$ cat config.mk
export PLATFORM = ihp-sg13g2
export DESIGN_NAME = servo_pwm_decoder
export DESIGN_NICKNAME = d
export VERILOG_FILES = /design/src/rtl/servo_pwm_decoder.sv
export SDC_FILE = /design/constraint.sdc
export NUM_CORES = 1
export LEC_CHECK = 0
export BUFFER_PORTS_ARGS = -buffer_cell sg13g2_buf_2
export CORE_MARGIN = 30
export CORE_UTILIZATION = 59
export CTS_CLUSTER_DIAMETER = 80
export DETAILED_ROUTE_END_ITERATION = 6
export PLACE_DENSITY = 0.9
export SYNTH_ARGS = -nofsm -noshare
export SYNTH_HDL_FRONTEND = slang
export SYNTH_SLANG_ARGS = --single-unit
$ cat constraint.sdc
create_clock -name clk -period 3.2 [get_ports clk]
set_clock_uncertainty 0.2 [all_clocks]
set_input_delay 0.64 -clock clk [delete_from_list [all_inputs] [get_ports clk]]
set_output_delay 0.64 -clock clk [all_outputs]
set_load 0.02 [all_outputs]
$ cat src/rtl/servo_pwm_decoder.sv
// rtl/servo_pwm_decoder.sv - servo PWM receiver: period/on-time measurement, direction decode, valid/ack
// Define SERVO_PWM_DECODER_FILTER_EN to insert a FILTER_LEN-tick glitch filter after the synchronizer.
module servo_pwm_decoder #(
  parameter int PERIOD_BITS   = 16,
  parameter int DIR_LO_MAX    = 1400,
  parameter int DIR_HI_MIN    = 1600,
  parameter int TIMEOUT_TICKS = 30000
`ifdef SERVO_PWM_DECODER_FILTER_EN
  ,
  parameter int FILTER_LEN    = 3
`endif
) (
  input  logic                   clk,
  input  logic                   reset,
  input  logic                   clk_en,
  input  logic                   pwm_in,
  input  logic                   ack,
  output logic                   valid,
  output logic [PERIOD_BITS-1:0] on_time,
  output logic [PERIOD_BITS-1:0] period,
  output logic [1:0]             dir,
  output logic                   overrun,
  output logic                   timeout
);

  localparam logic [PERIOD_BITS-1:0] CNT_ONE = PERIOD_BITS'(1);
  localparam logic [PERIOD_BITS-1:0] TO_LAST = PERIOD_BITS'(TIMEOUT_TICKS - 1);
  localparam logic [PERIOD_BITS-1:0] LO_MAX  = PERIOD_BITS'(DIR_LO_MAX);
  localparam logic [PERIOD_BITS-1:0] HI_MIN  = PERIOD_BITS'(DIR_HI_MIN);
  localparam logic [1:0] DIR_STOP = 2'b00;
  localparam logic [1:0] DIR_FWD  = 2'b01;
  localparam logic [1:0] DIR_BWD  = 2'b10;

  typedef enum logic [1:0] {IDLE, HIGH, LOW} state_t;

  state_t                   state, state_nx;
  logic                     sync1, sync2;
  logic                     lvl, lvl_q;
  logic                     rise, fall;
  logic [PERIOD_BITS-1:0]   high_cnt, high_nx;
  logic [PERIOD_BITS-1:0]   per_cnt, per_nx;
  logic [PERIOD_BITS-1:0]   idle_cnt, idle_nx;
  logic                     meas, to_set, to_clr;
  logic [1:0]               dir_dec;

  always_ff @(posedge clk or posedge reset) begin
    if (reset) begin
      sync1 <= 1'b0;
      sync2 <= 1'b0;
      lvl_q <= 1'b0;
    end else if (clk_en) begin
      sync1 <= pwm_in;
      sync2 <= sync1;
      lvl_q <= lvl;
    end
  end

`ifdef SERVO_PWM_DECODER_FILTER_EN
  localparam int FCW = $clog2(FILTER_LEN + 1);
  logic           filt;
  logic [FCW-1:0] fcnt;

  // The filtered level follows only after FILTER_LEN consecutive ticks at the new value.
  always_ff @(posedge clk or posedge reset) begin
    if (reset) begin
      filt <= 1'b0;
      fcnt <= '0;
    end else if (clk_en) begin
      if (sync2 == filt) begin
        fcnt <= '0;
      end else if (fcnt == FCW'(FILTER_LEN - 1)) begin
        filt <= sync2;
        fcnt <= '0;
      end else begin
        fcnt <= fcnt + 1'b1;
      end
    end
  end

  assign lvl = filt;
`else
  assign lvl = sync2;
`endif

  assign rise = lvl & ~lvl_q;
  assign fall = ~lvl & lvl_q;

  always_comb begin
    dir_dec = DIR_STOP;
    if (high_cnt <= LO_MAX)
      dir_dec = DIR_FWD;
    else if (high_cnt >= HI_MIN)
      dir_dec = DIR_BWD;
  end

  always_comb begin
    state_nx = state;
    high_nx  = high_cnt;
    per_nx   = per_cnt;
    idle_nx  = idle_cnt;
    meas     = 1'b0;
    to_set   = 1'b0;
    to_clr   = 1'b0;
    if (clk_en) begin
      unique case (state)
        IDLE: begin
          if (rise) begin
            state_nx = HIGH;
            high_nx  = CNT_ONE;
            per_nx   = CNT_ONE;
            idle_nx  = '0;
            to_clr   = 1'b1;
          end else if (!timeout) begin
            // Only the stretch after reset can time out here; afterwards timeout is already set.
            if (idle_cnt == TO_LAST) begin
              to_set  = 1'b1;
              idle_nx = '0;
            end else begin
              idle_nx = idle_cnt + 1'b1;
            end
          end
        end
        HIGH: begin
          if (per_cnt == TO_LAST) begin
            to_set   = 1'b1;
            state_nx = IDLE;
            high_nx  = '0;
            per_nx   = '0;
          end else begin
            per_nx = per_cnt + 1'b1;
            if (fall)
              state_nx = LOW;
            else
              high_nx = high_cnt + 1'b1;
          end
        end
        LOW: begin
          if (rise) begin
            meas     = 1'b1;
            state_nx = HIGH;
            high_nx  = CNT_ONE;
            per_nx   = CNT_ONE;
          end else if (per_cnt == TO_LAST) begin
            to_set   = 1'b1;
            state_nx = IDLE;
            high_nx  = '0;
            per_nx   = '0;
          end else begin
            per_nx = per_cnt + 1'b1;
          end
        end
        default: begin
          state_nx = IDLE;
          high_nx  = '0;
          per_nx   = '0;
        end
      endcase
    end
  end

  always_ff @(posedge clk or posedge reset) begin
    if (reset) begin
      state    <= IDLE;
      high_cnt <= '0;
      per_cnt  <= '0;
      idle_cnt <= '0;
      on_time  <= '0;
      period   <= '0;
      dir      <= DIR_STOP;
      valid    <= 1'b0;
      overrun  <= 1'b0;
      timeout  <= 1'b0;
    end else begin
      state    <= state_nx;
      high_cnt <= high_nx;
      per_cnt  <= per_nx;
      idle_cnt <= idle_nx;
      if (meas) begin
        on_time <= high_cnt;
        period  <= per_cnt;
        dir     <= dir_dec;
      end
      // ack is honoured every clk cycle; a same-cycle new measurement wins and is not an overrun.
      if (meas)
        valid <= 1'b1;
      else if (ack)
        valid <= 1'b0;
      if (meas && valid && !ack)
        overrun <= 1'b1;
      if (to_set)
        timeout <= 1'b1;
      else if (to_clr)
        timeout <= 1'b0;
    end
  end

endmodule

==> summary.md, run 1 <==
| Metric | Value |
|---|---|
| Outcome | `finished with violations` |
| Violated checks | `max-fanout violations` |
| Layout cell share with drive strength beyond 1 | `0.138` |
| Delay of the slowest cell on the worst path | `260 ps` |
| Largest vdd supply drop | `5590 uV` |
| Cell at the root of the clock tree | `sg13g2_buf_4` |
| Commonest cells after routing, fill and taps aside | `sg13g2_dfrbpq_1 (90), sg13g2_nor2_1 (45), sg13g2_buf_2 (41)` |
| Initial drt markers | `182` |
| Number of antenna violations at the first check in global routing | `0` |
| Number of hold-slack violations in the final timing report | `0` |
| Cell count of the worst reg-to-reg path | `6` |
| Post-CTS setup buffers | `0` |
| Highest-delay cell along the critical path | `sg13g2_dfrbpq_1` |
| Worst setup path startpoint | `lvl` |
| Fin nets | `517` |
| Deepest level of the CTS H-tree | `4` |
| Register bit count reported by yosys | `90` |
| Capture instance of the worst register-to-register path | `on_time[9]` |
| Highest achievable clock rate | `549 MHz` |
| Yosys cell types | `35` |
| Placed cell areas | `8480 sq um` |
| Vias in the first global route | `3,633` |
| Via total after detailed routing | `3,534` |
| Routed length per placed instance | `27.1 um` |
| Crit path time final | `1820 ps` |
| WP data arrival | `1840 ps` |
| Top delay family on crit path | `simple AND/OR/NAND/NOR gates` |
| Dominant register cell in the synthesized netlist | `sg13g2_dfrbpq_1` |
| Synthesis-to-layout area growth | `7.25%` |
| Cell area power density | `338 nW/um^2` |
| Grt ovf | `0` |
| I/O pin count | `42` |
| Critical path capture point type | `flop` |
| Final count of negative-setup-slack endpoints | `0` |
| GR Util All Layers | `0.0612` |
| Worst rel slew slack | `0.863` |
| Critical path buffers and inverters | `2` |
| DIE AREA | `31,900 sq um` |
| CTS tree | `built` |
| Number of rows created at floorplan | `31` |
| Termination of the worst setup path | `on_time[9]` |
| Crit Path Max Fanout | `8` |
| Well tap count | `0` |
| Setup TNS | `0 ps` |
| Area of all placed cells without fillers | `8910 sq um` |
| DRT Wirelength | `14,000 um` |
| Number of nets in the synthesized netlist | `464` |
| Max-fanout violation count | `1` |
| Port Buffers | `41` |
| Initial cell density of the core | `0.600` |
| Flop2flop setup slack | `1380 ps` |
| Max-cap check violation count | `0` |
| Clock sink count | `90` |
| X dimension of the die | `179 um` |
| Static leakage | `362 nW` |
| Sequential share of the synthesized area | `0.531` |
| Path category of the worst min-delay check | `flop to flop` |
| Number of gates on the worst path with buffers counted | `6` |
| Antenna diode instance count | `0` |
| Crit share post-route | `0.569` |
| Nature of the critical path startpoint | `flop` |
| Mean instance size in the synthesized netlist | `18.1 sq um` |
| Half-perimeter wire length after detailed placement | `10,800 um` |
| DRC Markers | `0` |
| Max Transition Viols Final | `0` |
| Clock buffers created by TritonCTS | `17` |
| GP Congestion | `0.507` |
| Most Frequent Cell on Critical Path | `sg13g2_buf_1` |
| Reg2reg start | `lvl` |
| Pin count of the biggest net entering global routing | `17` |
| Req. time, crit path | `3220 ps` |
| Core footprint | `13,800 sq um` |
| Insertion delay to the later sink of the worst-skew pair | `340 ps` |
| Final Instance Count excl. Fillers | `516` |
| Floorplan die height | `179 um` |
| Post-cts sizing count | `0` |
| Fill cell count | `650` |
| Antenna-violating nets left | `0` |
| Dpl cells | `493` |
| Number of synthesis warnings | `1` |
| Vias per cell | `6.85` |
| Post-synthesis cell count | `459` |
| First-pass GRT wire length | `22,900 um` |
| Max clock buf depth | `2` |
| Cell Chain, Critical Path | `nand2b_1 > nor2_1 > nand2_1 > buf_1 > buf_1 > mux2_1` |
| Commonest non-fill, non-tap cell in the layout | `sg13g2_dfrbpq_1` |
| Clock input transition at the sequential cells of the worst setup and hold paths | `40 ps` |
| Number of hold-repair buffers added at the cts stage | `0` |
| Unrepaired setup endpoints after global routing | `no` |
| Path type of the worst setup path | `flop to flop` |
| Transition time at the pin with the least slew margin | `343 ps` |
| Number of iterations in the first detailed-routing pass | `4` |
| Cell area after synthesis | `8310 sq um` |
==> how the worst min path moves through the flow <==
stage / endpoint / slack [ps] / startpoint / depth (start not counted)
floorplan: idle_cnt[12] / 80 / idle_cnt[12] / 1
global placement: overrun / 70 / overrun / 2
detailed placement: period[14] / 80 / period[14] / 2
CTS: on_time[6] / 90 / on_time[6] / 2
global route: on_time[11] / 110 / on_time[11] / 2
finish: on_time[1] / 90 / on_time[1] / 2
==> flip-flops by register name, summed over array words and instances, names as in the netlist <==
signal / cells
dir: 2
high_cnt: 16
idle_cnt: 16
lvl: 1
lvl_q: 1
on_time: 16
overrun: 1
per_cnt: 16
period: 16
state: 2
sync1: 1
timeout: 1
valid: 1
==> where the power goes <==
group | switching, W | internal [W] | total (W)
logic | 0.000292 | 0.000189 | 0.000481
clock network | 0.000273 | 0.000383 | 0.000656
registers | 0.000109 | 0.00177 | 0.00187
==> logic make-up after synthesis <==
logic type / after synthesis / share of synthesized area
flip-flops: 90 / 0.531
buffers and inverters: 56 / 0.0623
AO/OA/AOI/OAI: 54 / 0.0672
multiplexers: 27 / 0.0592
XOR/XNOR: 28 / 0.0489
AND/OR/NAND/NOR: 204 / 0.232
==> worst register-to-register path, stage by stage, from the launching register on <==
cell	delay [ps]
sg13g2_dfrbpq_1	260
sg13g2_nand2b_1	260
sg13g2_nor2_1	210
sg13g2_nand2_1	220
sg13g2_buf_1	190
sg13g2_buf_1	200
sg13g2_mux2_1	170
==> metrics by stage <==
step,total power [W],setup WS [ps],hold slack (ps),utilization
floorplan,0.00226,597,81.9,-
global placement,0.00235,1170,69.0,0.613
detailed placement,0.00237,1110,77.0,0.613
CTS,0.00302,1390,91.3,0.644
global route,0.00313,1250,107,0.644
finish,0.00301,1380,87.5,0.644
==> final cells by class <==
type	count	area [sq um]	area share
Clock buffer	17	392	0.0440
Clock inverter	6	32.7	0.00367
Inverter	18	98.0	0.0110
Multi-Input combinational cell	313	3380	0.379
Sequential cell	90	4410	0.495
Timing Repair Buffer	72	597	0.0670
==> layer usage <==
layer   vias to the layer above  GRT usage  wire, um
Metal5                        -          0         0
Metal4                        0          0       453
Metal3                      123     0.0990      6330
Metal2                     1633      0.151      7210
Metal1                     1778          -         -
==> cell usage after synthesis (6+ instances only) <==
| cell type | instances | area, sq um |
|---|---|---|
| sg13g2_dfrbpq_1 | 90 | 4410 |
| sg13g2_nand2_1 | 28 | 203 |
| sg13g2_buf_2 | 11 | 99.8 |
| sg13g2_nand3_1 | 32 | 290 |
| sg13g2_and2_1 | 6 | 54.4 |
| sg13g2_nor2b_1 | 7 | 63.5 |
| sg13g2_a22oi_1 | 7 | 75.9 |
| sg13g2_nor3_1 | 9 | 81.6 |
| sg13g2_xor2_1 | 20 | 290 |
| sg13g2_nor4_1 | 6 | 65.3 |
| sg13g2_nand4_1 | 28 | 305 |
| sg13g2_xnor2_1 | 8 | 116 |
| sg13g2_buf_4 | 8 | 116 |
| sg13g2_nand2b_1 | 10 | 90.7 |
| sg13g2_mux2_1 | 26 | 472 |
| sg13g2_buf_1 | 15 | 109 |
| sg13g2_inv_1 | 18 | 98.0 |
| sg13g2_nor2_1 | 45 | 327 |
| sg13g2_o21ai_1 | 28 | 254 |
| sg13g2_a21oi_1 | 7 | 63.5 |
(Power assumes the default switching activity.)
==> run 2: changes to the inputs <==
==> constraint.sdc (replaced) <==
create_clock -name clk -period 1.7 [get_ports clk]
set_clock_uncertainty 0.2 [all_clocks]
set_input_delay 0.34 -clock clk [delete_from_list [all_inputs] [get_ports clk]]
set_output_delay 0.34 -clock clk [all_outputs]
set_load 0.02 [all_outputs]
==> run 2 against run 1 <==
Net effect: the run still ends with max-fanout violations unresolved; combinational power rose by 100%; register-to-register slack worse by 1200 ps; cell count up 3.7%; flip-flop and latch count unchanged; first-iteration DRC count is 9.3% higher; critical path type unchanged; wire length grew 5.8%; via count rose by 2.9%; non-clock buffer count increased by 19; count of clock-buffer cells in the layout unchanged.
==> summary.md, run 2 (same netlist as run 1, synthesis figures left out) <==
| Metric | Value |
|---|---|
| Cell Chain, Critical Path | `nand4_1 > nor2_2 > nand4_1 > buf_1 > a22oi_1 > o21ai_1` |
| Transition time at the pin with the least slew margin | `305 ps` |
| Fill cell count | `627` |
| Unrepaired setup endpoints after global routing | `no` |
| Layout cell share with drive strength beyond 1 | `0.150` |
| Antenna diode instance count | `0` |
| GP Congestion | `0.502` |
| Outcome | `finished with violations` |
| GR Util All Layers | `0.0633` |
| First-pass GRT wire length | `23,200 um` |
| Path category of the worst min-delay check | `input port to asynchronous set/reset pin` |
| Max Transition Viols Final | `0` |
| Cell at the root of the clock tree | `sg13g2_buf_4` |
| Number of iterations in the first detailed-routing pass | `5` |
| Core footprint | `13,800 sq um` |
| Cell area power density | `632 nW/um^2` |
| Path type of the worst setup path | `flop to flop` |
| Critical path capture point type | `flop` |
| Number of hold-slack violations in the final timing report | `0` |
| Highest-delay cell along the critical path | `sg13g2_nand4_1` |
| Req. time, crit path | `1710 ps` |
| Insertion delay to the later sink of the worst-skew pair | `330 ps` |
| Initial drt markers | `199` |
| Violated checks | `max-fanout violations` |
| Clock buffers created by TritonCTS | `17` |
| Most Frequent Cell on Critical Path | `sg13g2_nand4_1` |
| Max clock buf depth | `2` |
| Synthesis-to-layout area growth | `9.39%` |
| Pin count of the biggest net entering global routing | `17` |
| Grt peak-use layer | `Metal2` |
| DRC Markers | `0` |
| Post-CTS setup buffers | `0` |
| Fin nets | `536` |
| DRT Wirelength | `14,800 um` |
| Clock sink count | `90` |
| DIE AREA | `31,900 sq um` |
| WP data arrival | `1560 ps` |
| X dimension of the die | `179 um` |
| Max-fanout violation count | `1` |
| Sum of routed wire segments on Metal2 | `7600 um` |
| Global-route Metal3 utilization | `0.0975` |
| Initial cell density of the core | `0.600` |
| Number of antenna violations at the first check in global routing | `0` |
| Crit share post-route | `0.912` |
| I/O pin count | `42` |
| Flop2flop setup slack | `150 ps` |
| Metal4 routed WL | `712 um` |
| CTS tree | `built` |
| Port Buffers | `41` |
| Worst rel slew slack | `0.878` |
| Antenna-violating nets left | `0` |
| Crit path time final | `1550 ps` |
| Metal2 track demand over resource | `0.162` |
| Clock input transition at the sequential cells of the worst setup and hold paths | `30 ps` |
| Nature of the critical path startpoint | `flop` |
| Setup TNS | `0 ps` |
| Vias in the first global route | `3,568` |
| Grt ovf | `0` |
| Routed wire length on Metal3 | `6470 um` |
| Max-cap check violation count | `0` |
| Highest achievable clock rate | `645 MHz` |
| Number of rows created at floorplan | `31` |
| Utilization of the core after routing | `0.657` |
| Routed length per placed instance | `27.7 um` |
| Commonest cells after routing, fill and taps aside | `sg13g2_dfrbpq_1 (90), sg13g2_buf_2 (48), sg13g2_nor2_1 (45)` |
| Metal4 routing resource usage after global routing | `0.00113` |
| Half-perimeter wire length after detailed placement | `11,200 um` |
| Via total after detailed routing | `3,637` |
| Static leakage | `355 nW` |
| Floorplan die height | `179 um` |
| Well tap count | `0` |
| Delay of the slowest cell on the worst path | `260 ps` |
| Final count of negative-setup-slack endpoints | `0` |
| Vias per cell | `6.80` |
| Largest vdd supply drop | `15,300 uV` |
| Deepest level of the CTS H-tree | `4` |
| Commonest non-fill, non-tap cell in the layout | `sg13g2_dfrbpq_1` |
| Crit Path Max Fanout | `8` |
==> run 2: final timing paths <==
kind,start,endpoint,depth (start not counted)
hold reg to reg,overrun,overrun,2
hold / removal,reset,on_time[2],2
min in group clk,clk_en,lvl,2
max in group asynchronous,reset,lvl_q,4
setup reg to reg,per_cnt[1],high_cnt[7],6
setup / recovery,per_cnt[1],high_cnt[7],6
==> run 2: critical path, delay by kind of cell, from the launching register on <==
kind / cells / cell delay (ps)
AO/OA/AOI/OAI: 2 / 180
buffers and inverters: 1 / 200
flip-flops: 1 / 230
AND/OR/NAND/NOR: 3 / 620
==> run 2: power breakdown <==
part / internal [W] / switching [W]
sequential: 0.00332 / 0.000198
clock: 0.000720 / 0.000515
combinational: 0.000383 / 0.000602
==> run 2: layout make-up <==
cell class	instances	area, sq um	area share
timing repair buffer	91	773	0.0851
sequential	90	4410	0.485
clock inverter	6	32.7	0.00359
clock buffer	17	392	0.0431
multi-input combinational	313	3380	0.372
inverter	18	99.8	0.0110
==> run 2: repair_timing <==
item                                    CTS  global route
endpoints found under the setup margin    0             0
hold buffers                              1             1
gates resized for setup                   0             0
endpoints found under the hold margin     1             2
==> run 2: stage by stage <==
stage,worst slack (ps),cells,hold WS [ps],power (W),cell area [sq um]
after floorplan,167,459,81.9,0.00424,8310
after detailed placement,140,510,74.4,0.00452,8630
final,150,535,54.3,0.00574,9090
after global routing,54.3,535,33.4,0.00595,9090
after CTS,180,534,4.08,0.00576,9070
after global placement,221,510,69.5,0.00445,8630
==> run 2: routing by layer <==
| metal | vias up | share of wire |
|---|---|---|
| Metal1 | 1817 | - |
| Metal2 | 1680 | 0.51 |
| Metal3 | 138 | 0.44 |
| Metal4 | 2 | 0.048 |
| Metal5 | - | 0.00095 |
==> run 3: changes to the inputs <==
--- a/config.mk
+++ b/config.mk
@@ -7,10 +7,10 @@
 export LEC_CHECK = 0
 export BUFFER_PORTS_ARGS = -buffer_cell sg13g2_buf_2
 export CORE_MARGIN = 30
-export CORE_UTILIZATION = 59
+export CORE_UTILIZATION = 53
 export CTS_CLUSTER_DIAMETER = 80
 export DETAILED_ROUTE_END_ITERATION = 6
-export PLACE_DENSITY = 0.9
+export PLACE_DENSITY = 0.77
 export SYNTH_ARGS = -nofsm -noshare
 export SYNTH_HDL_FRONTEND = slang
 export SYNTH_SLANG_ARGS = --single-unit
==> constraint.sdc (replaced) <==
create_clock -name clk -period 1.4 [get_ports clk]
set_clock_uncertainty 0.2 [all_clocks]
set_input_delay 0.28 -clock clk [delete_from_list [all_inputs] [get_ports clk]]
set_output_delay 0.28 -clock clk [all_outputs]
set_load 0.02 [all_outputs]
==> run 3 against run 2 <==
Net effect: the run still ends with max-fanout violations unresolved; sequential share of layout area decreased by 2.7 points; non-clock buffer count rose by 58; total power rose by 23%; register-to-register slack got worse by 80 ps; flip-flop and latch count unchanged; sequential power grew 20%; first-iteration DRC count shrank 27%; hold slack better by 30 ps; count of clock-buffer cells in the layout stayed put; setup slack worse by 80 ps; combinational power up 36%; cell count rose by 11%; critical endpoint is now idle_cnt[14].
==> summary.md, run 3 (same netlist as run 1, synthesis figures left out) <==
| Metric | Value |
|---|---|
| Cell at the root of the clock tree | `sg13g2_buf_4` |
| Final count of negative-setup-slack endpoints | `0` |
| Synthesis-to-layout area growth | `15.8%` |
| Routed length per placed instance | `24.9 um` |
| WP data arrival | `1340 ps` |
| Clock sink count | `90` |
| Layout cell share with drive strength beyond 1 | `0.175` |
| First-pass GRT wire length | `23,700 um` |
| Insertion delay to the later sink of the worst-skew pair | `330 ps` |
| Routed wire length on Metal3 | `6720 um` |
| Vias per cell | `6.18` |
| Clock buffers created by TritonCTS | `17` |
| Register cell area after layout | `4410 sq um` |
| Cell area power density | `736 nW/um^2` |
| Final critical-path setup slack | `70.5 ps` |
| Static leakage | `426 nW` |
| Highest achievable clock rate | `752 MHz` |
| I/O pin count | `42` |
| Dpl cells | `554` |
| Half-perimeter wire length after detailed placement | `11,400 um` |
| Deepest level of the CTS H-tree | `4` |
| X dimension of the die | `185 um` |
| Floorplan die height | `185 um` |
| Vias in the first global route | `3,807` |
| Nature of the critical path startpoint | `flop` |
| Placed cell areas | `8990 sq um` |
| Sum of routed wire segments on Metal2 | `7700 um` |
| Metal4 routed WL | `342 um` |
| Antenna-violating nets left | `0` |
| DRC Markers | `0` |
| DRT Wirelength | `14,800 um` |
| Grt ovf | `0` |
| Number of hold-slack violations in the final timing report | `0` |
| Max-fanout violation count | `1` |
| Fill cell count | `795` |
| Violated checks | `max-fanout violations` |
| Commonest cells after routing, fill and taps aside | `sg13g2_dfrbpq_1 (88), sg13g2_buf_1 (80), sg13g2_buf_2 (59)` |
| Max clock buf depth | `2` |
| Number of rows created at floorplan | `33` |
| Req. time, crit path | `1410 ps` |
| Utilization of the core after routing | `0.618` |
| Final Instance Count excl. Fillers | `593` |
| Transition time at the pin with the least slew margin | `253 ps` |
| Fin nets | `594` |
| Well tap count | `0` |
| Antenna diode instance count | `0` |
| Largest vdd supply drop | `14,900 uV` |
| Number of antenna violations at the first check in global routing | `0` |
| Multi-input combinational cell area | `3400 sq um` |
| Via total after detailed routing | `3,662` |
| Critical path capture point type | `flop` |
| DIE AREA | `34,300 sq um` |
| Number of iterations in the first detailed-routing pass | `4` |
| Core footprint | `15,600 sq um` |
| Power consumption | `0.00708 W` |
| Outcome | `finished with violations` |
| Commonest non-fill, non-tap cell in the layout | `sg13g2_dfrbpq_1` |
| Area of all placed cells without fillers | `9620 sq um` |
| Max-cap check violation count | `0` |
| Path category of the worst min-delay check | `flop to flop` |
| Worst rel slew slack | `0.899` |
| Crit share post-route | `0.950` |
| Crit path time final | `1330 ps` |
| CTS tree | `built` |
| Crit Path Max Fanout | `4` |
| Initial drt markers | `146` |
| GP Congestion | `0.492` |
| GR Util All Layers | `0.0590` |
| Unrepaired setup endpoints after global routing | `yes` |
| Path type of the worst setup path | `flop to flop` |
| Port Buffers | `41` |
| Pin count of the biggest net entering global routing | `17` |
| Pre-CTS setup slack | `-31.8 ps` |
| Initial cell density of the core | `0.534` |
| Max Transition Viols Final | `0` |
| Clock input transition at the sequential cells of the worst setup and hold paths | `40 ps` |
-- run 3: cell count changes in the layout (fill, tap and decap cells not counted), sizes merged --
cell         previous run  this run
dlygate4sd3             2         3
buf                   106       163
-- run 3: area by class of cell --
cell class	instances	area share
sequential	90	0.459
multi-input combinational	313	0.354
clock buffer	17	0.0407
inverter	18	0.0108
timing repair buffer	149	0.133
clock inverter	6	0.00339
-- run 3: worst paths after layout --
kind                             start           end  slack [ps]  depth (start not counted)
max reg2reg                idle_cnt[2]  idle_cnt[14]          70                          6
min                            overrun       overrun          80                          2
max                        idle_cnt[2]  idle_cnt[14]          70                          6
min reg2reg                    overrun       overrun          80                          2
max in group asynchronous        reset        dir[0]         270                          5
min in group asynchronous        reset  idle_cnt[13]         360                          3
-- run 3: what timing repair did --
item,4_1_cts,5_1_grt
hold buffers,3,0
gates cloned,0,0
pin swaps,0,7
hold endpoints to repair,4,0
gates resized for setup,1,14
endpoints found under the setup margin,22,39
setup buffers,2,11
-- run 3: per-layer routing --
layer,up-vias,part of all wire,track usage
Metal5,-,0.00081,0
Metal4,2,0.023,0
Metal3,67,0.45,0.0977
Metal2,1661,0.52,0.143
Metal1,1932,-,-
-- run 3: power by group --
part	internal [W]	switching [W]	total [W]
Combinational	0.000549	0.000790	0.00134
Sequential	0.00404	0.000184	0.00422
Clock	0.000874	0.000643	0.00152
-- run 3: through the flow --
step	hold WS, ps	setup TNS [ps]
after global placement	69.0	0
after CTS	72.6	0
after global routing	67.6	-30.7
after floorplan	81.9	0
after detailed placement	76.0	-219
final	84.3	0
-- run 3: worst max-delay path, cell delays in order (launching register included) --
cell and delay (ps):
sg13g2_dfrbpq_1 220, sg13g2_nand4_1 180, sg13g2_nor4_2 200, sg13g2_buf_1 140, sg13g2_a221oi_1 80, sg13g2_o21ai_1 120, sg13g2_o21ai_1 60
